==> config.mk <==
export PLATFORM = asap7
export DESIGN_NAME = csr_func_responder_flat
export DESIGN_NICKNAME = d
export VERILOG_FILES = /design/src/rtl/csr_func_pkg.sv /design/src/rtl/csr_func_responder_if.sv /design/src/rtl/csr_func_match.sv /design/src/rtl/csr_func_responder.sv /design/src/flat_wrapper.sv
export SDC_FILE = /design/constraint.sdc
export NUM_CORES = 2
export LEC_CHECK = 0
export BUFFER_PORTS_ARGS = -buffer_cell BUFx2_ASAP7_75t_R
export CAP_MARGIN = 20
export CORE_AREA = 1 1 30.4 37.9
export CORNER = TC
export CTS_CLUSTER_SIZE = 40
export DETAILED_ROUTE_END_ITERATION = 10
export DIE_AREA = 0 0 31.4 38.9
export PLACE_DENSITY_LB_ADDON = 0.05
export RECOVER_POWER = 25
export SLEW_MARGIN = 20
export SYNTH_ARGS = -nofsm -noshare
export SYNTH_HDL_FRONTEND = slang
export SYNTH_SLANG_ARGS = --single-unit
==> constraint.sdc <==
# times in ps, capacitances in fF
create_clock -name clk -period 2320 [get_ports clk]
set_clock_uncertainty 15 [all_clocks]
set_input_delay 464 -clock clk [delete_from_list [all_inputs] [get_ports clk]]
set_output_delay 464 -clock clk [all_outputs]
set_load 2 [all_outputs]
==> src/rtl/csr_func_pkg.sv <==
// csr_func_pkg: shared types, register offsets and default routing table for csr_func_responder
package csr_func_pkg;
  localparam int PF_W        = 3;
  localparam int VF_W        = 11;
  localparam int MAX_FUNCS   = 16;
  localparam int DFH_OFF     = 'h0;
  localparam int GUID_L_OFF  = 'h8;
  localparam int GUID_H_OFF  = 'h10;
  localparam int SCRATCH_OFF = 'h18;

  typedef struct packed {
    logic [PF_W-1:0] pf;
    logic [VF_W-1:0] vf;
    logic            va;
    logic [63:0]     dfh;
    logic [63:0]     guid_l;
    logic [63:0]     guid_h;
  } func_entry_t;

  typedef enum logic [1:0] {IDLE, LOOKUP, RESP} state_t;

  // HE-LB, HE-MEM, HE-HSSI on PF0 VFs, VirtIO on PF3 with no VF
  localparam func_entry_t [3:0] DEFAULT_TABLE = '{
    0: '{pf: 3'd0, vf: 11'd0, va: 1'b1, dfh: 64'h1000_0000_0000_0001,
         guid_l: 64'h8A1A_5C3B_0F11_0001, guid_h: 64'h56E2_03A7_4C8D_0001},
    1: '{pf: 3'd0, vf: 11'd1, va: 1'b1, dfh: 64'h1000_0000_0000_0002,
         guid_l: 64'h8A1A_5C3B_0F11_0002, guid_h: 64'h56E2_03A7_4C8D_0002},
    2: '{pf: 3'd0, vf: 11'd2, va: 1'b1, dfh: 64'h1000_0000_0000_0003,
         guid_l: 64'h8A1A_5C3B_0F11_0003, guid_h: 64'h56E2_03A7_4C8D_0003},
    3: '{pf: 3'd3, vf: 11'd0, va: 1'b0, dfh: 64'h1000_0000_0000_0004,
         guid_l: 64'h8A1A_5C3B_0F11_0004, guid_h: 64'h56E2_03A7_4C8D_0004}
  };

  // vf only participates when the VF is active
  function automatic logic tuple_match(func_entry_t e, logic [PF_W-1:0] pf,
                                       logic [VF_W-1:0] vf, logic va);
    return e.pf == pf && e.va == va && (!va || e.vf == vf);
  endfunction
endpackage

==> src/rtl/csr_func_responder_if.sv <==
// csr_func_responder_if: MMIO request / read-response channel of csr_func_responder
interface csr_func_responder_if import csr_func_pkg::*; #(
    parameter int ADDR_W = 20
);
    logic              req_valid;
    logic              req_ready;
    logic              req_write;
    logic [ADDR_W-1:0] req_addr;
    logic [PF_W-1:0]   req_pf;
    logic [VF_W-1:0]   req_vf;
    logic              req_va;
    logic [63:0]       req_wdata;
    logic [7:0]        req_be;
    logic [9:0]        req_tag;
    logic              rsp_valid;
    logic              rsp_ready;
    logic [63:0]       rsp_data;
    logic [9:0]        rsp_tag;
    logic              rsp_err;
    logic [15:0]       err_cnt;

    modport master (
        output req_valid, req_write, req_addr, req_pf, req_vf, req_va, req_wdata, req_be, req_tag, rsp_ready,
        input  req_ready, rsp_valid, rsp_data, rsp_tag, rsp_err, err_cnt
    );
    modport slave (
        input  req_valid, req_write, req_addr, req_pf, req_vf, req_va, req_wdata, req_be, req_tag, rsp_ready,
        output req_ready, rsp_valid, rsp_data, rsp_tag, rsp_err, err_cnt
    );
endinterface

==> src/rtl/csr_func_match.sv <==
// csr_func_match: parallel (pf, vf, va) compare against the function table, lowest index wins
module csr_func_match import csr_func_pkg::*; #(
    parameter int NUM_FUNCS = 4,
    parameter int IDX_W     = 2,
    parameter func_entry_t [NUM_FUNCS-1:0] FUNC_TABLE = DEFAULT_TABLE
) (
    input  logic [PF_W-1:0]  pf,
    input  logic [VF_W-1:0]  vf,
    input  logic             va,
    output logic             hit,
    output logic [IDX_W-1:0] idx
);
    always_comb begin
        hit = 1'b0;
        idx = '0;
        for (int i = NUM_FUNCS - 1; i >= 0; i--)
            if (tuple_match(FUNC_TABLE[i], pf, vf, va)) begin
                hit = 1'b1;
                idx = IDX_W'(i);
            end
    end
endmodule

==> src/rtl/csr_func_responder.sv <==
// csr_func_responder: table-driven MMIO CSR responder with per-function DFH/GUID and scratchpads
module csr_func_responder import csr_func_pkg::*; #(
    parameter int NUM_FUNCS   = 4,
    parameter int NUM_SCRATCH = 2,
    parameter int ADDR_W      = 20,
    parameter logic [ADDR_W-1:0] FEAT_BASE = 'h20000,
    parameter func_entry_t [NUM_FUNCS-1:0] FUNC_TABLE = DEFAULT_TABLE
) (
    input logic clk,
    input logic rst,
    csr_func_responder_if.slave bus
);
    localparam int IDX_W = NUM_FUNCS > 1 ? $clog2(NUM_FUNCS) : 1;
    localparam int SW    = NUM_SCRATCH > 1 ? $clog2(NUM_SCRATCH) : 1;
    localparam logic [ADDR_W-1:0] LAST_OFF = ADDR_W'(SCRATCH_OFF + 8 * (NUM_SCRATCH - 1));

    state_t            state, nxt;
    logic              rdy_q;
    logic [15:0]       err_q;
    logic              wr_q, va_q;
    logic [ADDR_W-1:0] addr_q;
    logic [PF_W-1:0]   pf_q;
    logic [VF_W-1:0]   vf_q;
    logic [63:0]       wdata_q;
    logic [7:0]        be_q;
    logic [9:0]        tag_q;
    logic [63:0]       rsp_data_q;
    logic [9:0]        rsp_tag_q;
    logic              rsp_err_q;
    logic [63:0]       scratch [NUM_FUNCS][NUM_SCRATCH];
    logic              hit, mapped, is_scr, acc;
    logic [IDX_W-1:0]  idx;
    logic [SW-1:0]     sidx;
    logic [ADDR_W-1:0] off;
    logic [63:0]       rd_data;
    func_entry_t       ent;

    csr_func_match #(.NUM_FUNCS(NUM_FUNCS), .IDX_W(IDX_W), .FUNC_TABLE(FUNC_TABLE)) u_match (
        .pf(pf_q), .vf(vf_q), .va(va_q), .hit(hit), .idx(idx)
    );

    // addresses below the window wrap to large offsets, but the explicit base check keeps intent clear
    assign off     = addr_q - FEAT_BASE;
    assign mapped  = hit && addr_q >= FEAT_BASE && addr_q[2:0] == 3'd0 && off <= LAST_OFF;
    assign is_scr  = off >= ADDR_W'(SCRATCH_OFF);
    assign sidx    = SW'((off - ADDR_W'(SCRATCH_OFF)) >> 3);
    assign ent     = FUNC_TABLE[idx];
    assign rd_data = !mapped ? 64'h0 :
                     off == ADDR_W'(DFH_OFF)    ? ent.dfh :
                     off == ADDR_W'(GUID_L_OFF) ? ent.guid_l :
                     off == ADDR_W'(GUID_H_OFF) ? ent.guid_h : scratch[idx][sidx];
    assign acc     = rdy_q && bus.req_valid;

    always_comb begin
        nxt = state;
        nxt = state == IDLE   ? (acc ? LOOKUP : IDLE) :
              state == LOOKUP ? (wr_q ? IDLE : RESP) :
              (bus.rsp_ready ? IDLE : RESP);
    end

    always_ff @(posedge clk or posedge rst) begin
        if (rst) begin
            state <= IDLE;
            rdy_q <= 1'b0;
            err_q <= '0;
            {wr_q, va_q, addr_q, pf_q, vf_q, wdata_q, be_q, tag_q} <= '0;
            {rsp_data_q, rsp_tag_q, rsp_err_q} <= '0;
        end else begin
            state <= nxt;
            rdy_q <= nxt == IDLE;
            if (acc) begin
                wr_q    <= bus.req_write;
                addr_q  <= bus.req_addr;
                pf_q    <= bus.req_pf;
                vf_q    <= bus.req_vf;
                va_q    <= bus.req_va;
                wdata_q <= bus.req_wdata;
                be_q    <= bus.req_be;
                tag_q   <= bus.req_tag;
            end
            if (state == LOOKUP && !wr_q) {rsp_data_q, rsp_tag_q, rsp_err_q} <= {rd_data, tag_q, !mapped};
            if (state == LOOKUP && !mapped && err_q != 16'hFFFF) err_q <= err_q + 16'd1;
        end
    end

    always_ff @(posedge clk or posedge rst) begin
        if (rst) begin
            for (int f = 0; f < NUM_FUNCS; f++)
                for (int s = 0; s < NUM_SCRATCH; s++) scratch[f][s] <= '0;
        end else if (state == LOOKUP && wr_q && mapped && is_scr) begin
            for (int b = 0; b < 8; b++)
                if (be_q[b]) scratch[idx][sidx][8*b +: 8] <= wdata_q[8*b +: 8];
        end
    end

    assign bus.req_ready = rdy_q;
    assign bus.rsp_valid = state == RESP;
    assign bus.rsp_data  = rsp_data_q;
    assign bus.rsp_tag   = rsp_tag_q;
    assign bus.rsp_err   = rsp_err_q;
    assign bus.err_cnt   = err_q;
endmodule

==> src/flat_wrapper.sv <==
// flat-port wrapper written by rule: the top's interface ports become plain ports
module csr_func_responder_flat import csr_func_pkg::*;
#(
    parameter int NUM_FUNCS   = 4,
    parameter int NUM_SCRATCH = 2,
    parameter int ADDR_W      = 20,
    parameter logic [ADDR_W-1:0] FEAT_BASE = 'h20000,
    parameter func_entry_t [NUM_FUNCS-1:0] FUNC_TABLE = DEFAULT_TABLE
)
  (clk, rst, bus_req_valid, bus_req_write, bus_req_addr, bus_req_pf, bus_req_vf, bus_req_va, bus_req_wdata, bus_req_be, bus_req_tag, bus_rsp_ready, bus_req_ready, bus_rsp_valid, bus_rsp_data, bus_rsp_tag, bus_rsp_err, bus_err_cnt);
  csr_func_responder_if #(.ADDR_W(ADDR_W)) bus_i ();
  input logic clk;
  input logic rst;
  input wire logic [$bits(bus_i.req_valid)-1:0] bus_req_valid;
  input wire logic [$bits(bus_i.req_write)-1:0] bus_req_write;
  input wire logic [$bits(bus_i.req_addr)-1:0] bus_req_addr;
  input wire logic [$bits(bus_i.req_pf)-1:0] bus_req_pf;
  input wire logic [$bits(bus_i.req_vf)-1:0] bus_req_vf;
  input wire logic [$bits(bus_i.req_va)-1:0] bus_req_va;
  input wire logic [$bits(bus_i.req_wdata)-1:0] bus_req_wdata;
  input wire logic [$bits(bus_i.req_be)-1:0] bus_req_be;
  input wire logic [$bits(bus_i.req_tag)-1:0] bus_req_tag;
  input wire logic [$bits(bus_i.rsp_ready)-1:0] bus_rsp_ready;
  output wire logic [$bits(bus_i.req_ready)-1:0] bus_req_ready;
  output wire logic [$bits(bus_i.rsp_valid)-1:0] bus_rsp_valid;
  output wire logic [$bits(bus_i.rsp_data)-1:0] bus_rsp_data;
  output wire logic [$bits(bus_i.rsp_tag)-1:0] bus_rsp_tag;
  output wire logic [$bits(bus_i.rsp_err)-1:0] bus_rsp_err;
  output wire logic [$bits(bus_i.err_cnt)-1:0] bus_err_cnt;
  assign bus_i.req_valid = bus_req_valid;
  assign bus_i.req_write = bus_req_write;
  assign bus_i.req_addr = bus_req_addr;
  assign bus_i.req_pf = bus_req_pf;
  assign bus_i.req_vf = bus_req_vf;
  assign bus_i.req_va = bus_req_va;
  assign bus_i.req_wdata = bus_req_wdata;
  assign bus_i.req_be = bus_req_be;
  assign bus_i.req_tag = bus_req_tag;
  assign bus_i.rsp_ready = bus_rsp_ready;
  assign bus_req_ready = bus_i.req_ready;
  assign bus_rsp_valid = bus_i.rsp_valid;
  assign bus_rsp_data = bus_i.rsp_data;
  assign bus_rsp_tag = bus_i.rsp_tag;
  assign bus_rsp_err = bus_i.rsp_err;
  assign bus_err_cnt = bus_i.err_cnt;
  csr_func_responder #(.NUM_FUNCS(NUM_FUNCS), .NUM_SCRATCH(NUM_SCRATCH), .ADDR_W(ADDR_W), .FEAT_BASE(FEAT_BASE), .FUNC_TABLE(FUNC_TABLE)) u_core (.clk(clk), .rst(rst), .bus(bus_i));
endmodule
==> asap7_excerpts/config.mk <==
# From asap7/config.mk (excerpt)
# The design's config.mk overrides what is set with ?=.
export DONT_USE_CELLS          = *x1p*_ASAP7* *xp*_ASAP7*
export DONT_USE_CELLS          += SDF* ICG*
export PLACE_DENSITY ?= 0.60
export MIN_ROUTING_LAYER       ?= M2
export MIN_CLK_ROUTING_LAYER   ?= M4
export MAX_ROUTING_LAYER       ?= M7
==> asap7_excerpts/tech.lef <==
# From asap7/lef/asap7_tech_1x_201209.lef (excerpt)
LAYER M2
  TYPE ROUTING ;
  DIRECTION HORIZONTAL ;
  WIDTH 0.018 ;
  PITCH 0.045 0.036 ;
END M2
LAYER M3
  TYPE ROUTING ;
  DIRECTION VERTICAL ;
  PITCH 0.036 ;
  WIDTH 0.018 ;
END M3
LAYER M4
  TYPE ROUTING ;
  DIRECTION HORIZONTAL ;
  PITCH 0.048 ;
  WIDTH 0.024 ;
END M4
LAYER M5
  TYPE ROUTING ;
  DIRECTION VERTICAL ;
  PITCH 0.048 ;
  WIDTH 0.024 ;
END M5
LAYER M6
  TYPE ROUTING ;
  DIRECTION HORIZONTAL ;
  PITCH 0.064 ;
  WIDTH 0.032 ;
END M6
LAYER M7
  TYPE ROUTING ;
  DIRECTION VERTICAL ;
  PITCH 0.064 ;
  WIDTH 0.032 ;
  TYPE ROUTING ;
  DIRECTION VERTICAL ;
END M7
# From asap7/lef/asap7sc7p5t_28_R_1x_220121a.lef (excerpt)
SITE asap7sc7p5t
  CLASS CORE ;
  SIZE 0.054 BY 0.270 ;
END asap7sc7p5t
==> asap7_excerpts/setRC.tcl <==
# From asap7/setRC.tcl (excerpt)
# kohm/um and fF/um, for estimates until the routed wires are extracted.
set_layer_rc -layer M2 -resistance 4.62311E-02 -capacitance 1.84542E-01
set_layer_rc -layer M3 -resistance 3.63251E-02 -capacitance 1.53955E-01
set_layer_rc -layer M4 -resistance 2.03083E-02 -capacitance 1.89434E-01
set_layer_rc -layer M5 -resistance 1.93005E-02 -capacitance 1.71593E-01
set_layer_rc -layer M6 -resistance 1.18619E-02 -capacitance 1.76146E-01
set_layer_rc -layer M7 -resistance 1.25311E-02 -capacitance 1.47030E-01
set_wire_rc -signal -resistance 3.23151E-02 -capacitance 1.73323E-01
set_wire_rc -clock -resistance 5.13971E-02 -capacitance 1.44549E-01
==> asap7_excerpts/cells.lib <==
/* An excerpt, not the whole library; the values are those that the flow read. It holds, for a
   selection of cell families, the type with the most instances after synthesis. Some cells of the
   worst setup path after synthesis are included. Delay tables are given for some arcs of that path.
   Of an arc's conditions, only those that set its delay on the path are kept. All files have the
   units and conditions of the first. Other cells, attributes and tables are omitted. */
/* asap7/lib/NLDM/asap7sc7p5t_AO_RVT_TT_nldm_211120.lib.gz */
library (asap7sc7p5t_AO_RVT_TT_nldm_211120) {
  delay_model : table_lookup;
  capacitive_load_unit (1,ff);
  leakage_power_unit : "1pW";
  time_unit : "1ps";
  voltage_unit : "1V";
  input_threshold_pct_fall : 50;
  input_threshold_pct_rise : 50;
  nom_temperature : 25;
  nom_voltage : 0.7;
  output_threshold_pct_fall : 50;
  output_threshold_pct_rise : 50;
  slew_lower_threshold_pct_fall : 10;
  slew_lower_threshold_pct_rise : 10;
  slew_upper_threshold_pct_fall : 90;
  slew_upper_threshold_pct_rise : 90;
  operating_conditions (PVT_0P7V_25C) {
    process : 1;
    temperature : 25;
    voltage : 0.7;
  }
  cell (AOI21x1_ASAP7_75t_R) {
    area : 0.11664;
    leakage_power () {
      value : 126.959;
    }
    pin (Y) {
      direction : output;
      function : "(!A1 * !B) + (!A2 * !B)";
      max_capacitance : 23.04;
    }
    pin (A1) {
      direction : input;
      capacitance : 1.11252;
    }
    pin (A2) {
      direction : input;
      capacitance : 0.963289;
    }
    pin (B) {
      direction : input;
      capacitance : 1.13437;
    }
  }
}
/* asap7/lib/NLDM/asap7sc7p5t_INVBUF_RVT_TT_nldm_220122.lib.gz */
library (asap7sc7p5t_INVBUF_RVT_TT_nldm_211120) {
  lu_table_template (delay_template_7x7_x1) {
    variable_1 : input_net_transition;
    variable_2 : total_output_net_capacitance;
  }
  cell (BUFx2_ASAP7_75t_R) {
    area : 0.0729;
    pin (Y) {
      direction : output;
      function : "A";
      max_capacitance : 92.16;
      timing () {
        related_pin : "A";
        timing_sense : positive_unate;
        timing_type : combinational;
        cell_rise (delay_template_7x7_x1) {
          index_1 ("5, 10, 20, 40, 80, 160, 320");
          index_2 ("1.44, 2.88, 5.76, 11.52, 23.04, 46.08, 92.16");
          values ( \
            "17.1391, 20.4947, 26.5415, 38.1179, 60.9729, 106.576, 197.685", \
            "18.9382, 22.2233, 28.3809, 39.8884, 62.7182, 108.327, 199.436", \
            "22.2077, 25.515, 31.5351, 43.0399, 65.9169, 111.526, 202.637", \
            "27.6291, 31.04, 37.1229, 48.6769, 71.4952, 117.088, 208.215", \
            "34.9755, 38.488, 44.615, 56.2311, 79.1033, 124.755, 215.846", \
            "44.65, 48.4698, 54.6971, 66.3408, 89.2373, 135.164, 226.117", \
            "56.8816, 61.3067, 67.9985, 79.7046, 102.412, 148.057, 239.265" \
          );
        }
      }
    }
    pin (A) {
      direction : input;
      capacitance : 0.534279;
    }
  }
}
/* asap7/lib/NLDM/asap7sc7p5t_OA_RVT_TT_nldm_211120.lib.gz */
library (asap7sc7p5t_OA_RVT_TT_nldm_211120) {
  lu_table_template (delay_template_7x7_x1) {
    variable_1 : input_net_transition;
    variable_2 : total_output_net_capacitance;
  }
  cell (OA21x2_ASAP7_75t_R) {
    area : 0.10206;
    leakage_power () {
      value : 177.822;
    }
    pin (Y) {
      direction : output;
      function : "(A1 * B) + (A2 * B)";
      max_capacitance : 92.16;
      timing () {
        related_pin : "B";
        timing_sense : positive_unate;
        timing_type : combinational;
        when : "(A1 * !A2)";
        cell_rise (delay_template_7x7_x1) {
          index_1 ("5, 10, 20, 40, 80, 160, 320");
          index_2 ("1.44, 2.88, 5.76, 11.52, 23.04, 46.08, 92.16");
          values ( \
            "21.7928, 25.4705, 31.8497, 43.6419, 66.6094, 112.272, 203.448", \
            "22.9436, 26.6196, 33.0126, 44.8115, 67.7867, 113.45, 204.626", \
            "25.2324, 28.9025, 35.2839, 47.0827, 70.0692, 115.737, 206.917", \
            "29.2952, 33.0099, 39.4472, 51.2875, 74.2873, 119.955, 211.137", \
            "35.3927, 39.2085, 45.718, 57.6294, 80.7269, 126.425, 217.599", \
            "43.9124, 47.909, 54.5765, 66.5786, 89.7647, 135.739, 226.766", \
            "55.1543, 59.5648, 66.5564, 78.8002, 101.9, 147.681, 239.123" \
          );
        }
      }
    }
    pin (A1) {
      direction : input;
      capacitance : 0.554684;
    }
    pin (A2) {
      direction : input;
      capacitance : 0.584891;
    }
    pin (B) {
      direction : input;
      capacitance : 0.572654;
    }
  }
}
/* asap7/lib/NLDM/asap7sc7p5t_SEQ_RVT_TT_nldm_220123.lib */
library (asap7sc7p5t_SEQ_RVT_TT_nldm_220123) {
  cell (DFFASRHQNx1_ASAP7_75t_R) {
    area : 0.37908;
    leakage_power () {
      value : 288.555;
    }
    pin (QN) {
      direction : output;
      function : "IQN";
      max_capacitance : 46.08;
    }
    pin (CLK) {
      direction : input;
      capacitance : 0.462899;
    }
    pin (D) {
      direction : input;
      capacitance : 0.561679;
    }
    pin (RESETN) {
      direction : input;
      capacitance : 0.73979;
    }
    pin (SETN) {
      direction : input;
      capacitance : 1.07945;
    }
    ff (IQN,IQNN) {
      clear : "!SETN";
      clocked_on : "CLK";
      next_state : "!D";
      preset : "!RESETN";
    }
  }
}
/* asap7/lib/NLDM/asap7sc7p5t_SIMPLE_RVT_TT_nldm_211120.lib.gz */
library (asap7sc7p5t_SIMPLE_RVT_TT_nldm_211120) {
  cell (AND2x2_ASAP7_75t_R) {
    area : 0.08748;
    leakage_power () {
      value : 149.786;
    }
    pin (Y) {
      direction : output;
      function : "(A * B)";
      max_capacitance : 92.16;
    }
    pin (A) {
      direction : input;
      capacitance : 0.483326;
    }
    pin (B) {
      direction : input;
      capacitance : 0.526322;
    }
  }
}
Use of the excerpt's cells after synthesis
instances and area
  library cell      number  total area (um^2)
  DFFASRHQNx1       724     274.454
  AOI21x1           550     64.152
  AND2x2            546     47.764
  OA21x2            238     24.290
  BUFx2             214     15.601
  other types (37)  1110    108.446
  total             3382    534.707

Slew, load and delay along the worst setup path after synthesis
OpenSTA, ideal clock, no wires.

launch
  path kind = input-to-reg
  input arrival = 464.0 ps

arcs
  library cell  arc     edge in and out  input transition (ps)  fanout  output load (fF)  arc delay (ps)
  BUFx2         A -> Y  rise -> rise     0.0                    9       5.51              24.2
  NAND2x1       B -> Y  rise -> fall     27.8                   4       2.14              17.1
  BUFx2         A -> Y  fall -> fall     22.5                   10      5.34              32.1
  BUFx2         A -> Y  fall -> fall     22.5                   10      9.90              39.9
  NAND2x1       B -> Y  fall -> rise     37.3                   1       0.57              16.2
  OA21x2        B -> Y  rise -> rise     19.6                   1       0.56              22.9

end of the path
  arrival = 616.4 ps
  required time = 2286.2 ps
  setup slack = 1669.8 ps

==> impl_metrics.tcl <==
set metrics [dict create \
    holdBufCountCts 0 \
    dp_cells 4387 \
    worst_ep_required_time_ps 2423 \
    clk_pin_slew_worst_paths_ps 16 \
    yosysWarningCount 1 \
    fin_crit_ps 1167 \
    rsz0062_at_grt "no" \
    cp_data_arrival_time_ps 1270 \
    post-cts-setup-buffers 0 \
    fin_cells 4463 \
    place_congestion 0.563 \
    status "finished with violations" \
    drv_cap 0 \
    hold_slack_ps 47.9 \
    vias 35499 \
    worst_pin_slew_ps 449 \
    cp_common_cell "BUFx3" \
    final_core_util 0.547 \
    post_synth_num_cell_types 42 \
    drc 0 \
    setup.worst_path.start_class "input pin" \
    power.total_uw 881 \
    hold_viol 0 \
    die_width_um 31.4 \
    ys_top_cells_by_area "DFFASRHQNx1 51%, AOI21x1 12%, AND2x2 8.9%" \
    synthArstFlopShare 1.00 \
    ys_ff_latch 724 \
    fmax_mhz 857 \
    netlist_area_um2 535 \
    grt_pass1_wl_um 19300 \
    grtUsageTotal 0.126 \
    synth_top_cell_by_area "DFFASRHQNx1" \
    dp_hpwl_um 8040 \
    drive_gt1_frac 0.309 \
    ctsResizeCount 0 \
    insertion_delay_ps 103 \
    syn_inst 3382 \
    slew_headroom -0.402 \
    start_util 0.497 \
    overflow 0 \
    ant_nets 0 \
    cp-end-kind "async pin" \
    setup_viol 0 \
    area_delta_synth_final_pct 10.2 \
    nNetsFinal 4217 \
    worst-path-max-fanout 76 \
    p_leak_nw 427 \
    drt-total-wl_um 13100 \
    cp_cell_sequence "BUFx2 > INVx1 > BUFx2 > BUFx3 > BUFx3 > BUFx3" \
    grt_pass1_vias 31531 \
    htreeDepth 2 \
    drt-wirelength-per-cell_um 2.93 \
    violations "slew limit" \
    fin_setup_tns_ps 0 \
    p_per_area_mw_per_mm2 1490 \
    numClockSinks 724 \
    vdd_ir_drop_max_uv 760 \
    firstDrtPassIters 4 \
    die_area_mm2 0.00122 \
    clockBufferDepth 3 \
    max_stage_delay_ps 186 \
    critical_path_class "in2async" \
    ys_dominant_reg_cell "DFFASRHQNx1" \
    grt_start_max_net_pins 141 \
    postSynthAreaPerCell_um2 0.158 \
    min_period_over_period 0.503 \
    drt_iter0_drc 763 \
    synth_common_cells "724 x DFFASRHQNx1, 550 x AOI21x1, 546 x AND2x2" \
    die_h_um 38.9 \
    io-pin-count 215 \
    cp_slowest_cell "BUFx2" \
    cts_tree "done" \
    antenna_cells 0 \
    ys_seq_area_frac 0.513 \
    synth_top_area_share 0.513 \
    hold_path_class "reg2reg" \
    core_area_mm2 0.00108 \
    vias_per_cell 7.95 \
    synth_most_common_cell "DFFASRHQNx1" \
    numCtsBuffers 39 \
    clock-root-buffer "BUFx8" \
    io_buffers 214 \
    placementRows 136 \
    slew_violations 161 \
]
==> worst max-delay path, delay by kind of cell <==
kind     cells  cell delay, ps
buf+inv      6             690
==> worst paths after layout <==
kind                                   startpoint  slack [ps]  cells past startpoint                     end
max                                           rst        1153                      6     u_core.scratch[238]
min                        u_core.bus.err_cnt[15]          48                      1  u_core.bus.err_cnt[15]
max reg2reg                        u_core.vf_q[7]        1497                      8     u_core.scratch[479]
min reg2reg                u_core.bus.err_cnt[15]          48                      1  u_core.bus.err_cnt[15]
max in group clk                   u_core.vf_q[7]        1497                      8     u_core.scratch[479]
min in group asynchronous                     rst         453                      2     u_core.scratch[331]
==> metal layers <==
metal / wire [µm] / GRT usage
M2: 4680 / 0.292
M3: 6920 / 0.279
M4: 1140 / 0.0212
M5: 345 / 0.0232
M6: 0 / 0
M7: 0 / 0
==> sequential cells by signal, indices dropped and copies added, names as in the netlist <==
signal and count:
u_core.scratch 512, u_core.bus.rsp_err 1, u_core.bus.err_cnt 16, u_core.addr_q 20
u_core.wr_q 1, u_core.bus.rsp_data 64, u_core.wdata_q 64, u_core.state 2
u_core.be_q 8, u_core.bus.req_ready 1, u_core.vf_q 11, u_core.bus.rsp_tag 10
u_core.tag_q 10, u_core.pf_q 3, u_core.va_q 1
==> layout make-up <==
type | count | area (µm²)
Inverter | 171 | 7.49
Sequential cell | 724 | 274
Tie cell | 724 | 31.7
Fill cell | 5748 | 487
Multi-Input combinational cell | 2182 | 228
Clock buffer | 59 | 15.3
Clock inverter | 9 | 0.700
Tap cell | 341 | 9.94
Timing Repair Buffer | 253 | 21.6
==> stage by stage <==
step / worst slack (ps) / cell area [µm²]
3_3_place_gp: 1382 / 571
3_5_place_dp: 1391 / 571
4_1_cts: 1493 / 587
6_report: 1153 / 589
5_1_grt: 1107 / 589
2_1_floorplan: 833 / 566
==> cells by family (layout without fill, tap and decap cells) <==
group | after synthesis | after routing | synth area share
buf+inv | 475 | 492 | 0.0590
simple gates | 1051 | 1051 | 0.177
xor+xnor | 11 | 11 | 0.00341
flops | 724 | 724 | 0.513
compound gates | 1120 | 1120 | 0.247
other cells | 1 | 724 | 0.0000818
==> report_power, final <==
part	internal (mW)	switching [mW]
combinational	0.115	0.135
sequential	0.276	0.0856
clock	0.138	0.129
total	0.530	0.350
==> cell usage in the layout, fill, tap and decap left out, drive strengths merged, types with 5 or more instances in the layout <==
| cell | count |
|---|---|
| OA21 | 238 |
| OAI22 | 10 |
| AO32 | 37 |
| OR2 | 29 |
| NAND2 | 174 |
| DFFASRHQN | 724 |
| AO221 | 44 |
| TIEHI | 724 |
| OAI21 | 6 |
| AND4 | 9 |
| AND3 | 132 |
| AO22 | 27 |
| XNOR2 | 11 |
| INV | 180 |
| OR5 | 7 |
| OR3 | 114 |
| OR4 | 11 |
| AOI21 | 550 |
| AND2 | 546 |
| AOI211 | 57 |
| OA211 | 78 |
| NOR2 | 8 |
| AND5 | 5 |
| NAND3 | 15 |
| AO21 | 44 |
| BUF | 312 |
| OA22 | 26 |
Power figures use the tool's default switching activity.
